File: config.mk
export PLATFORM = asap7
export DESIGN_NAME = uart_rx
export DESIGN_NICKNAME = d
export VERILOG_FILES = /design/src/rtl/uart_rx.sv
export SDC_FILE = /design/constraint.sdc
export NUM_CORES = 1
export LEC_CHECK = 0
export ABC_AREA = 0
export BUFFER_PORTS_ARGS = -buffer_cell BUFx4_ASAP7_75t_R
export CAP_MARGIN = 20
export CORE_UTILIZATION = 44
export CORNER = WC
export DETAILED_ROUTE_END_ITERATION = 6
export PLACE_DENSITY = 0.69
export SYNTH_ARGS = -nofsm -noshare
export SYNTH_HDL_FRONTEND = slang
export SYNTH_SLANG_ARGS = --single-unit
export TNS_END_PERCENT = 10
File: constraint.sdc
# times in ps, capacitances in fF
create_clock -name clk -period 422 [get_ports clk]
set_input_delay 63.3 -clock clk [delete_from_list [all_inputs] [get_ports clk]]
set_output_delay 63.3 -clock clk [all_outputs]
set_load 2 [all_outputs]
File: src/rtl/uart_rx.sv
// UART receiver: 2-flop synchronized line, mid-bit sampling, start/data/parity/stop FSM.
// Optional even-parity bit enabled by defining UART_RX_PARITY_EN.
module uart_rx #(
  parameter int BIT_LEN      = 7,
  parameter int CLKS_PER_BIT = 1
) (
  input  logic               clk,
  input  logic               rstn,
  input  logic               rx_channel_in,
  output logic [BIT_LEN-1:0] rx_data_out,
  output logic               rx_out_vaild,
  output logic               rx_err,
  output logic               rx_busy
);

  localparam int CW = $clog2(CLKS_PER_BIT + 1);
  localparam int BW = $clog2(BIT_LEN + 1);
  localparam logic [CW-1:0] HALF    = CW'(CLKS_PER_BIT / 2);
  localparam logic [CW-1:0] LAST    = CW'(CLKS_PER_BIT - 1);
  localparam logic [CW-1:0] FIN     = CW'(CLKS_PER_BIT / 2 + 1);
  localparam logic [BW-1:0] LASTBIT = BW'(BIT_LEN - 1);

  typedef enum logic [2:0] {
    IDLE   = 3'd0,
    START  = 3'd1,
    DATA   = 3'd2,
    PARITY = 3'd3,
    STOP   = 3'd4
  } state_t;

  state_t             state;
  logic               sync1, line;
  logic [CW-1:0]      cnt;
  logic [BW-1:0]      bit_idx;
  logic [BIT_LEN-1:0] shreg;
  logic               perr, ferr;

  always_ff @(posedge clk or negedge rstn) begin
    if (!rstn) begin
      sync1 <= 1'b1;
      line  <= 1'b1;
    end else begin
      sync1 <= rx_channel_in;
      line  <= sync1;
    end
  end

  assign rx_busy = (state != IDLE);

  always_ff @(posedge clk or negedge rstn) begin
    if (!rstn) begin
      state        <= IDLE;
      cnt          <= '0;
      bit_idx      <= '0;
      shreg        <= '0;
      perr         <= 1'b0;
      ferr         <= 1'b0;
      rx_data_out  <= '0;
      rx_out_vaild <= 1'b0;
      rx_err       <= 1'b0;
    end else begin
      case (state)
        IDLE: if (!line) begin
          bit_idx <= '0;
          perr    <= 1'b0;
          ferr    <= 1'b0;
          // With one clock per bit the start sample is this very edge
          if (CLKS_PER_BIT == 1) begin
            state        <= DATA;
            cnt          <= '0;
            rx_out_vaild <= 1'b0;
            rx_err       <= 1'b0;
          end else begin
            state <= START;
            cnt   <= CW'(1);
          end
        end
        START: begin
          if (cnt == HALF && line) begin
            state <= IDLE;
          end else begin
            if (cnt == HALF) begin
              rx_out_vaild <= 1'b0;
              rx_err       <= 1'b0;
            end
            if (cnt == LAST) begin
              state <= DATA;
              cnt   <= '0;
            end else cnt <= cnt + CW'(1);
          end
        end
        DATA: begin
          if (cnt == HALF) shreg <= (shreg >> 1) | (BIT_LEN'(line) << (BIT_LEN - 1));
          if (cnt == LAST) begin
            cnt <= '0;
            if (bit_idx == LASTBIT) begin
`ifdef UART_RX_PARITY_EN
              state <= PARITY;
`else
              state <= STOP;
`endif
            end else bit_idx <= bit_idx + BW'(1);
          end else cnt <= cnt + CW'(1);
        end
        PARITY: begin
          if (cnt == HALF) perr <= line ^ (^shreg);
          if (cnt == LAST) begin
            state <= STOP;
            cnt   <= '0;
          end else cnt <= cnt + CW'(1);
        end
        STOP: begin
          // Frame completes one clock after the stop sample, not at period end
          if (cnt == FIN) begin
            rx_data_out  <= shreg;
            rx_out_vaild <= ~(perr | ferr);
            rx_err       <= perr | ferr;
            state        <= IDLE;
          end else begin
            if (cnt == HALF) ferr <= ~line;
            cnt <= cnt + CW'(1);
          end
        end
        default: state <= IDLE;
      endcase
    end
  end

endmodule

**Yosys cells after proc, flatten, opt, wreduce, memory -nomap -nowiden**

Cells that the tools add are included.

- Bits in registers: 27
- Input port bits: 3
- Output and inout port bits: 10
- Word-level logic and storage cells: 79

- $add $sub $neg: 2
- Equal/unequal tests: 15
- Muxes and demuxes: 27
- Bitwise logic cells: 6
- Reduce and logical (&&, ||, !) cells: 18

Operators with widths:

| cell | number |
|---|---|
| $mux 3 | 10 |
| $ne 2x2->1 const B | 9 |
| $pmux 3 s5 | 1 |
| $mux 1 | 10 |
| $reduce_and 3->1 | 3 |
| $or 6x7->7 | 1 |
| $reduce_xor 7->1 | 1 |
| $eq 3x2->1 const B | 2 |
| $eq 3x3->1 const B | 2 |
| $pmux 1 s3 | 2 |
| $pmux 3 s2 | 1 |
| $reduce_and 6->1 | 1 |
| $reduce_bool 2->1 | 3 |
| $reduce_bool 3->1 | 2 |
| $reduce_and 5->1 | 1 |
| $pmux 1 s2 | 2 |
| $pmux 1 s4 | 1 |
| $reduce_and 2->1 | 2 |
| $reduce_and 4->1 | 1 |
| $reduce_bool 4->1 | 1 |
| $add 3x1->3 const B | 1 |
| $eq 3x1->1 const B | 1 |
| $logic_not 3->1 | 1 |
| $ne 3x3->1 const B | 1 |
| other kinds (6) | 8 |

**Longest topological paths before layout**

Gate-level depths: netlist (run 1).

- Depth after elaboration: 4
- Gate-level depth with buffers: 6

**Least setup slack after synthesis (run 1)**

OpenSTA, ideal clock, no wires.

- Path kind: flip-flop to flip-flop
- Start point: reg cnt
- End point: reg bit_idx[1]
- Setup time: 39.8 ps
- Arrival: 282.0 ps
- Data required time: 382.2 ps
- Path slack: 100.3 ps
- Stages on the path, launching flop included: 6
- Cell sequence: DFFASRHQNx1 > INVx2 > OR3x1 > BUFx6f > AO21x1 > OAI21x1

- Longest elaborated chain between the ends: 2

Ends and longest elaborated chain:

| what | RTL line | text |
|---|---|---|
| start, declared | 33 | `logic [CW-1:0] cnt;` |
| start signal, assigned | 89 | `end else cnt <= cnt + CW'(1);` |
| start signal, assigned | 103 | `end else cnt <= cnt + CW'(1);` |
| start signal, assigned | 110 | `end else cnt <= cnt + CW'(1);` |
| $ne 2x2->1 (no line) | -- |  |
| $reduce_and 4->1 (no line) | -- |  |
| end signal, assigned | 102 | `end else bit_idx <= bit_idx + BW'(1);` |
| end, declared | 34 | `logic [BW-1:0] bit_idx;` |

No other way between the ends.
A chain may end at the register's enable or synchronous reset.

**Final worst setup path (run 1)**

- Start point: reg state[1]
- End point: out rx_busy

- Longest elaborated chain between the ends: 1

Ends and longest elaborated chain:

| what | RTL line | text |
|---|---|---|
| start, declared | 31 | `state_t state;` |
| start signal, assigned | 52 | `state <= IDLE;` |
| start signal, assigned | 69 | `state <= DATA;` |
| start signal, assigned | 74 | `state <= START;` |
| $reduce_bool 3->1 | 48 | `assign rx_busy = (state != IDLE);` |
| end, declared | 13 | `output logic rx_busy` |

No other way between the ends.

==> results of run 1 <==
[state kept, by name, indices dropped and copies added, names as in the netlist]
| name | count |
|---|---|
| sync1 | 1 |
| ferr | 1 |
| state | 2 |
| rx_err | 1 |
| rx_data_out | 7 |
| rx_out_vaild | 1 |
| cnt | 1 |
| line | 1 |
| bit_idx | 3 |
| shreg | 7 |
[metal layers]
layer / vias up / global-route usage / share of wire
M4: 8 / 0.01768 / 0.081
M2: 593 / 0.09877 / 0.36
M1: 410 / - / -
M3: 44 / 0.1028 / 0.53
M6: 0 / 0 / 0
M7: - / 0 / 0
M5: 0 / 0.01730 / 0.020
[worst reg2reg max path, stage delays in order, from the launching register on]
cell	delay, ps
DFFASRHQNx1	157
INVx3	37
OR3x1	61
BUFx2	54
AOI21x1	23
[cells in the mapped netlist, drive strengths merged (2+ instances only)]
library cell / number
AND3: 3
INV: 17
OR3: 5
BUF: 7
AO21: 5
AO32: 2
NAND2: 12
AND2: 9
AOI21: 7
DFFASRHQN: 25
OA21: 9
OAI21: 7
[layout make-up]
cell class / instances / area, sq um
Clock buffer: 4 / 0.2916
Fill cell: 218 / 17.99
Inverter: 17 / 0.8311
Multi-Input combinational cell: 63 / 6.357
Sequential cell: 25 / 9.477
Tap cell: 46 / 1.341
Tie cell: 25 / 1.094
Timing Repair Buffer: 16 / 1.516
[power by group through the flow]
stage | registers [mW] | logic (mW) | clock network (mW)
floorplan | 0.0845 | 0.0737 | 0
global placement | 0.0902 | 0.0698 | 0
detailed placement | 0.0908 | 0.0710 | 0
CTS | 0.0892 | 0.0715 | 0.0235
global route | 0.0905 | 0.0749 | 0.0249
finish | 0.0891 | 0.0708 | 0.0228
[cells by family after synthesis]
family | count (synthesis) | share of synthesized area
buffers and inverters | 24 | 0.09627
AOI/OAI and AO/OA | 30 | 0.1834
other | 1 | 0.002490
and+or+nand+nor | 33 | 0.1784
DFF | 25 | 0.5394
[through the flow]
stage | utilization | cell area (sq um) | cells
floorplan | - | 18.62 | 137
global placement | 0.5262 | 20.47 | 190
detailed placement | 0.5262 | 20.47 | 190
CTS | 0.5375 | 20.91 | 196
global route | 0.5375 | 20.91 | 196
finish | 0.5375 | 20.91 | 196
[worst paths after layout]
| path | startpoint | endpoint |
|---|---|---|
| max reg2reg | state[2] | shreg[4] |
| min reg2reg | sync1 | line |
| max in group asynchronous | rstn | line |
| min | rx_channel_in | sync1 |
| max | state[1] | rx_busy |
| min in group asynchronous | rstn | rx_data_out[3] |
[timing repair]
item                      CTS  global route
hold buffers                2             0
gates resized for setup     0             0
hold endpoints to repair   24             0
[layout by cell type, fill, tap and decap left out]
| master | synthesis | layout |
|---|---|---|
| AND2x4 | 1 | 1 |
| BUFx2 | 1 | 8 |
| AND3x2 | 1 | 1 |
| OR3x1 | 5 | 5 |
| NAND2x1 | 12 | 12 |
| BUFx4 | 0 | 12 |
| TIEHIx1 | 1 | 25 |
| AO32x1 | 2 | 2 |
| DFFASRHQNx1 | 25 | 25 |
| OA21x2 | 9 | 9 |
| NAND3x1 | 1 | 1 |
| NOR2x2 | 1 | 1 |
| AND5x1 | 1 | 1 |
| OAI21x1 | 7 | 7 |
| INVx3 | 1 | 1 |
| AO21x1 | 5 | 5 |
| INVx4 | 1 | 1 |
| INVx2 | 1 | 1 |
| AND3x1 | 2 | 2 |
| OR4x1 | 1 | 1 |
| INVx1 | 14 | 14 |
| AND2x2 | 8 | 8 |
| AOI21x1 | 7 | 7 |
==> metrics.md, run 1 <==
| Metric | Value |
|---|---|
| Run status | `finished, final reports clean` |
| Post CTS Setup Buffer Count | `0` |
| Ratio of cells with drive above 1 in the final layout | `0.2867` |
| Die ar. | `between 60 and 70 sq um` |
| Register share of total power | `0.488` |
| Max-Cap Viols | `0` |
| Hold WC Path Type | `input pin to flip-flop` |
| Root Buffer | `BUFx2` |
| Power Density | `8737 nW/um^2` |
| RSZ-0062 raised after global routing | `false` |
| Initial DRT Pass Iterations | `3` |
| ANT cells | `0` |
| Cell family with most CP delay | `flip-flops` |
| Synth Register Bits | `25` |
| Period minus WS final | `387.3 ps` |
| Detailed Route WL | `248 microns` |
| Final worst slack | `between 30 and 40 ps` |
| Int Pwr | `between 100 and 150 uW` |
| Startpoint Class | `flip-flop` |
| R2R depth | `4` |
| Sequential area share after synthesis | `0.5394` |
| Tcrit/Tclk final | `0.9178` |
| Worst-path cell chain | `BUFx2 > NAND2x1 > BUFx4` |
| Largest net degree at the start of global routing | `26` |
| TritonCTS clock tree | `done` |
| Pleak | `186.6 nW` |
| Clock Latency Late Sink | `approximately 72 ps` |
| Chip width | `around 8.3 microns` |
| CP max FO | `9` |
| Routed wl M4 | `20 microns` |
| CP endpoint kind | `primary output` |
| M3 wire length | `approximately 130 microns` |
| Top post-synthesis cells by area | `DFFASRHQNx1 (54%), NAND2x1 (6.0%), OA21x2 (5.2%), AOI21x1 (4.6%), OAI21x1 (4.6%)` |
| Setup TNS | `0 ps` |
| Hold Vio Cnt, Final | `0` |
| Final Total Pwr | `182.7 uW` |
| Grt total ovfl | `0` |
| Clock sink count | `25` |
| Synth top area share | `0.5394` |
| Fmax | `2582 MHz` |
| # IOs | `13` |
| YS warnings | `1` |
| Data required time of the critical path | `359 ps` |
| H-tree levels | `1` |
| Reg-to-reg slack, setup | `61 ps` |
| PortBufs | `12` |
| Synth cell types | `25` |
| Kind of critical path | `flip-flop to primary output` |
| Layout area overhead | `19.00%` |
| Total number of vias | `1055` |
| Initial Util | `0.4517` |
| Slowest CP cell | `DFFASRHQNx1` |
| Worst-path clk slew | `63 ps` |
| Post-synth top area cell | `DFFASRHQNx1` |
| TritonCTS buffer count | `3` |
| Syn avg cell area | `approximately 0.16 sq um` |
| Switch share | `0.3865` |
| Pins Over Slew Limit | `0` |
| Buf/Inv on CP | `2` |
| Crit. path cell count | `3` |
| Slew @ Worst Pin | `144.9 ps` |
| Post-Syn Instances | `113` |
| Worst clock skew | `around 8.5 ps` |
| Worst hold slack | `16.90 ps` |
| Gate power share | `0.388` |
| Post-DR vias/cell | `5.383` |
| Gr usage total | `0.04850` |
| Residual DRC | `0` |
| Max incr delay on CP | `119 ps` |
| First-pass GRT wire length | `around 430 microns` |
| Die height | `8.318 microns` |
| Placeable Area | `38.90 sq um` |
| Slew HR | `0.5473` |
| Clock power frac | `0.125` |
| Drt first-iter violations | `3` |
| FFs w/ async S/R, synth | `1.000` |
| Worst vdd ir | `0.002829 V` |
| CTS max path bufs | `2` |
| Routed M2 length | `around 89 microns` |
| RD Place Congestion | `between 0.4 and 0.5` |
| Routed WL per cell | `~1.3 microns` |
| Number of routed nets with antenna violations | `0` |
| Worst Hold Depth | `2` |
| Site Rows | `23` |
| Vias in the first global route | `966` |
| Worst endpoint data arrival time | `roughly 320 ps` |
| Cell area after synthesis | `between 15 and 20 sq um` |
| # setup viols final | `0` |
| Post-synth top flop | `DFFASRHQNx1` |
| Total Nets Final | `154` |
| Sw power | `around 71 uW` |
| Detail Placement HPWL | `193 microns` |
| Placement Setup Slack | `71.49 ps` |
No activity file was read; power rests on OpenSTA's default activity.
==> run 2: changes to the inputs <==
Settings changed: CELL_PAD_IN_SITES_DETAIL_PLACEMENT set to 1, CELL_PAD_IN_SITES_GLOBAL_PLACEMENT set to 2, CORE_UTILIZATION 44 to 40, PLACE_DENSITY 0.69 to 0.84.
==> metrics.md, run 2 (synthesis results as in run 1) <==
| Metric | Value |
|---|---|
| Chip width | `8.627 microns (+3.7%)` |
| ANT cells | `0 (unchanged)` |
| Run status | `finished, final reports clean` |
| Clock Latency Late Sink | `72 ps (about the same)` |
| Max-Cap Viols | `0 (unchanged)` |
| Grt total ovfl | `0 (unchanged)` |
| Total Nets Final | `154 (unchanged)` |
| Worst-path cell chain | `BUFx2 > NAND2x1 > BUFx4` |
| Detailed Route WL | `275 microns (+11%)` |
| M3 wire length | `146 microns (+11%)` |
| Routed WL per cell | `1.389 microns (+9.8%)` |
| Site Rows | `24 (+4.3%)` |
| Hold WC Path Type | `input pin to async pin` |
| RSZ-0062 raised after global routing | `false` |
| Startpoint Class | `flip-flop` |
| Placeable Area | `42.69 sq um (+9.7%)` |
| Die ar. | `74.43 sq um (+7.6%)` |
| Data required time of the critical path | `359 ps (about the same)` |
| Fmax | `2460 MHz (-4.7%)` |
| Worst vdd ir | `0.001724 V (-39%)` |
| Max incr delay on CP | `133 ps (+15 ps)` |
| Pleak | `186.6 nW (unchanged)` |
| Slew HR | `0.5250 (-0.02236)` |
| Initial Util | `0.4115 (-0.04011)` |
| Routed wl M4 | `11 microns (-45%)` |
| Post-DR vias/cell | `5.449 (+1.2%)` |
| R2R Path Start | `state[2]` |
| Worst-path clk slew | `63 ps (about the same)` |
| Slew @ Worst Pin | `152.0 ps (+7.154 ps)` |
| RD Place Congestion | `0.4794 (-1.9%)` |
| Drt first-iter violations | `45 (+42)` |
| Detail Placement HPWL | `203 microns (+5.2%)` |
| # setup viols final | `0 (unchanged)` |
| Setup TNS | `0 ps (unchanged)` |
| Routed M2 length | `112 microns (+26%)` |
| Power Density | `8776 nW/um^2 (+0.45%)` |
| R2R depth | `4 (unchanged)` |
| H-tree levels | `1 (unchanged)` |
| Tcrit/Tclk final | `0.9634 (+0.04563)` |
| Pins Over Slew Limit | `0 (unchanged)` |
| CP endpoint kind | `primary output` |
| Worst endpoint data arrival time | `343 ps (+19 ps)` |
| Multi-input logic area | `6.357 sq um (unchanged)` |
| Worst clock skew | `7.226 ps (-1.293 ps)` |
| # IOs | `13 (unchanged)` |
| Reg-to-reg slack, setup | `60 ps (about the same)` |
| Layout area overhead | `19.34%` |
| PortBufs | `12 (unchanged)` |
| Residual DRC | `0 (unchanged)` |
| TritonCTS buffer count | `3 (unchanged)` |
| Vias in the first global route | `1057 (+9.4%)` |
| Total number of vias | `1079 (+2.3%)` |
| Gr usage total | `0.04824 (-0.0002572)` |
| Largest net degree at the start of global routing | `26 (unchanged)` |
| TritonCTS clock tree | `done` |
| CTS max path bufs | `2 (unchanged)` |
| Reg2reg end | `shreg[3]` |
| First-pass GRT wire length | `475 microns (+12%)` |
| Clock sink count | `25 (unchanged)` |
| Slowest CP cell | `DFFASRHQNx1` |
| Placement Setup Slack | `65.40 ps (-6.092 ps)` |
| Ratio of cells with drive above 1 in the final layout | `0.2867 (unchanged)` |
| CP max FO | `7 (-2)` |
| Number of routed nets with antenna violations | `0 (unchanged)` |
| Root Buffer | `BUFx2` |
| Post-CTS Resized | `0 (unchanged)` |
| Final worst slack | `15.45 ps (-19.25 ps)` |
| Period minus WS final | `406.5 ps (+19.25 ps)` |
| Biggest regs | `rx_data_out x7, shreg x7, bit_idx x3` |
| Kind of critical path | `flip-flop to primary output` |
| Initial DRT Pass Iterations | `3 (unchanged)` |
| Hold Vio Cnt, Final | `0 (unchanged)` |
| Filler cells | `284 (+30%)` |
| Sequential cell area | `9.477 sq um (unchanged)` |
| Commonest cells after routing, fill and taps aside | `DFFASRHQNx1 (25), TIEHIx1 (25), INVx1 (14), NAND2x1 (12), BUFx4 (12)` |
| Die height | `8.627 microns (+3.7%)` |
-- run 2: layer usage --
metal	vias up	part of all wire	track usage
M1	410	-	-
M2	622	0.41	0.1107
M3	39	0.53	0.09815
M4	8	0.040	0.01034
M5	0	0.018	0.01482
M6	0	0	0
M7	-	0	0
-- run 2: power breakdown --
part | leakage, nW | switching [mW] | internal, mW
Clock | 3.77 | 0.0157 | 0.00755
Sequential | 60.6 | 0.0201 | 0.0697
Combinational | 122 | 0.0361 | 0.0346
-- run 2: cell type report --
| class | instances | area share |
|---|---|---|
| Tie cell | 25 | 0.05216 |
| Clock buffer | 4 | 0.01391 |
| Timing Repair Buffer | 16 | 0.07232 |
| Inverter | 17 | 0.03964 |
| Tap cell | 48 | 0.06676 |
| Sequential cell | 25 | 0.4520 |
| Multi-Input combinational cell | 63 | 0.3032 |
-- run 2: worst max path at each step --
| stage | slack (ps) | startpoint | cells past startpoint | to |
|---|---|---|---|---|
| final | 15 | state[1] | 3 | rx_busy |
| after global routing | 2 | state[1] | 3 | rx_busy |
| after CTS | 14 | state[1] | 3 | rx_busy |
| after detailed placement | 65 | state[2] | 4 | rx_err |
| after global placement | 74 | state[2] | 4 | rx_err |
| after floorplan | 100 | cnt | 5 | bit_idx[1] |
-- run 2: stage by stage --
stage	power [mW]	cells	hold slack [ps]	utilization	area, sq um
final	0.1840	198	14.29	0.4911	20.97
after CTS	0.1852	198	14.94	0.4911	20.97
after global placement	0.1611	192	68.37	0.4809	20.53
after detailed placement	0.1628	192	69.36	0.4809	20.53
after floorplan	0.1581	137	20.46	-	18.62
after global routing	0.1918	198	11.82	0.4911	20.97
-- run 2: worst max-delay path, delay by kind of cell, from the launching register on --
| family | cells | cell delay [ps] |
|---|---|---|
| simple gates | 1 | 27 |
| flops | 1 | 133 |
| buf+inv | 2 | 109 |
-- run 2: repair_timing --
action | CTS | global route
hold endpoints to repair | 24 | 0
hold buffers | 2 | 0
setup endpoints to repair | 0 | 0
setup buffers | 0 | 0
==> run 3: changes to the inputs <==
Settings changed: PLACE_DENSITY 0.84 to 0.82.
==> metrics.md, run 3 (synthesis results as in run 1) <==
| Metric | Value |
|---|---|
| Run status | `finished, final reports clean` |
| Power Density | `9032 nW/um^2 (+2.9%)` |
| Setup TNS | `0 ps (unchanged)` |
| Worst-path clk slew | `67 ps (+4 ps)` |
| Post CTS Setup Buffer Count | `0 (unchanged)` |
| Hold Vio Cnt, Final | `0 (unchanged)` |
| Startpoint Class | `flip-flop` |
| Slew HR | `0.5348 (+0.009773)` |
| Initial DRT Pass Iterations | `3 (unchanged)` |
| Die ar. | `74.43 sq um (unchanged)` |
| Number of routed nets with antenna violations | `0 (unchanged)` |
| R2R depth | `4 (unchanged)` |
| Routed wl M4 | `9 microns (-18%)` |
| Routed M2 length | `118 microns (+5.4%)` |
| Slowest CP cell | `DFFASRHQNx1` |
| Grt M4 use | `0.01089 (+0.0005444)` |
| Fmax | `2641 MHz (+7.4%)` |
| Routed WL per cell | `1.419 microns (+2.2%)` |
| Layout Cells excl Fill | `198 (unchanged)` |
| Reg2reg end | `shreg[6]` |
| Hold WC Path Type | `input pin to async pin` |
| Gr usage total | `0.04942 (+0.001175)` |
| Detail Placement HPWL | `215.5 microns (+6.2%)` |
| Worst clock skew | `7.832 ps (+0.6061 ps)` |
| Crit. path cell count | `2 (-1)` |
| Slew @ Worst Pin | `148.9 ps (-3.127 ps)` |
| Residual DRC | `0 (unchanged)` |
| Final Total Pwr | `190.5 uW (+3.6%)` |
| TritonCTS buffer count | `3 (unchanged)` |
| Total number of vias | `1042 (-3.4%)` |
| Busiest grt layer | `M2` |
| Tcrit/Tclk final | `0.8973 (-0.06611)` |
| RD Place Congestion | `0.4800 (+0.13%)` |
| GR Util M3 | `0.1011 (+0.002936)` |
| H-tree levels | `1 (unchanged)` |
| Pleak | `189.9 nW (+1.8%)` |
| GR Util M2 | `0.1104 (-0.0002784)` |
| Site Rows | `24 (unchanged)` |
| Worst vdd ir | `0.001715 V (-0.53%)` |
| Layout area overhead | `20.08%` |
| Clock Latency Late Sink | `74 ps (+2 ps)` |
| # IOs | `13 (unchanged)` |
| Ratio of cells with drive above 1 in the final layout | `0.2867 (unchanged)` |
| Die height | `8.627 microns (unchanged)` |
| Placed insts | `192 (unchanged)` |
| Cell family with most CP delay | `flip-flops` |
| CP endpoint kind | `primary output` |
| ANT cells | `0 (unchanged)` |
| Worst endpoint data arrival time | `315 ps (-28 ps)` |
| Initial Util | `0.4115 (unchanged)` |
| TritonCTS clock tree | `done` |
| Detailed Route WL | `281 microns (+2.2%)` |
| Vias in the first global route | `1021 (-3.4%)` |
| Worst-path cell chain | `NAND2x1 > BUFx4` |
| PortBufs | `12 (unchanged)` |
| Chip width | `8.627 microns (unchanged)` |
| Multi-input logic area | `6.357 sq um (unchanged)` |
| CTS max path bufs | `2 (unchanged)` |
| Sequential cell area | `9.477 sq um (unchanged)` |
| Root Buffer | `BUFx2` |
| Post-CTS Resized | `0 (unchanged)` |
| Biggest regs | `rx_data_out x7, shreg x7, bit_idx x3` |
| Clock sink count | `25 (unchanged)` |
| R2R Path Start | `state[2]` |
| Post-DR vias/cell | `5.263 (-3.4%)` |
| Buf/Inv on CP | `1 (-1)` |
| Max-Cap Viols | `0 (unchanged)` |
| Kind of critical path | `flip-flop to primary output` |
| Placeable Area | `42.69 sq um (unchanged)` |
| Grt total ovfl | `0 (unchanged)` |
| Commonest cells after routing, fill and taps aside | `DFFASRHQNx1 (25), TIEHIx1 (25), INVx1 (14), NAND2x1 (12), BUFx4 (12)` |
| Final instance area | `21.10 sq um (+0.63%)` |
| Hold-fix buffers at CTS | `2 (unchanged)` |
| Largest net degree at the start of global routing | `26 (unchanged)` |
| Reg-to-reg slack, setup | `64 ps (+4 ps)` |
| Placed cell areas | `20.53 sq um (unchanged)` |
| Data required time of the critical path | `359 ps (about the same)` |
| # setup viols final | `0 (unchanged)` |
| Layout Utilization | `0.4942 (+0.003074)` |
| CP max FO | `9 (+2)` |
| Period minus WS final | `378.7 ps (-27.90 ps)` |
| First-pass GRT wire length | `472 microns (-0.63%)` |
| RSZ-0062 raised after global routing | `false` |
| Pins Over Slew Limit | `0 (unchanged)` |
| Total Nets Final | `154 (unchanged)` |
| Max incr delay on CP | `161 ps (+27 ps)` |
| Filler cells | `306 (+7.7%)` |
| Drt first-iter violations | `53 (+18%)` |
| M3 wire length | `147 microns (+0.68%)` |
==> run 3: cell count changes in the layout (fill, tap and decap cells not counted) <==
| cell | delta |
|---|---|
| BUFx10 | +1 |
| BUFx2 | -1 |
==> run 3: how the worst max path moves through the flow <==
stage | start | endpoint | slack [ps]
after floorplan | cnt | bit_idx[1] | 100
after global placement | state[2] | rx_err | 75
after detailed placement | state[2] | rx_out_vaild | 66
after CTS | state[2] | rx_busy | 38
after global routing | state[2] | rx_busy | 29
final | state[2] | rx_busy | 43
==> run 3: per-stage QoR <==
stage	hold slack [ps]	worst slack, ps
5_1_grt	9.643	29.36
4_1_cts	12.18	37.59
3_3_place_gp	68.66	75.14
2_1_floorplan	20.46	100.3
3_5_place_dp	70.47	65.91
6_report	13.51	43.35
==> run 3: power breakdown <==
group | internal, mW | total (mW) | switching [mW]
sequential | 0.0697 | 0.0896 | 0.0198
clock | 0.0136 | 0.0300 | 0.0165
combinational | 0.0346 | 0.0709 | 0.0362
==> run 3: routing by layer <==
| layer | vias to the layer above | share of wire |
|---|---|---|
| M1 | 410 | - |
| M2 | 596 | 0.42 |
| M3 | 26 | 0.52 |
| M4 | 10 | 0.032 |
| M5 | 0 | 0.021 |
| M6 | 0 | 0 |
| M7 | - | 0 |
==> run 3: worst reg2reg max path, delay by kind of cell (launching register included) <==
| family | cells | stage delay [ps] |
|---|---|---|
| DFF | 1 | 159 |
| buffers and inverters | 2 | 91 |
| AOI/OAI and AO/OA | 1 | 24 |
| and+or+nand+nor | 1 | 59 |
==> run 3: cell type report <==
type	count	share of cell area
tie	25	0.05183
multi-input combinational	63	0.3013
clock buffer	4	0.02004
sequential	25	0.4492
inverter	17	0.03939
timing repair buffer	16	0.07187
tap	48	0.06634
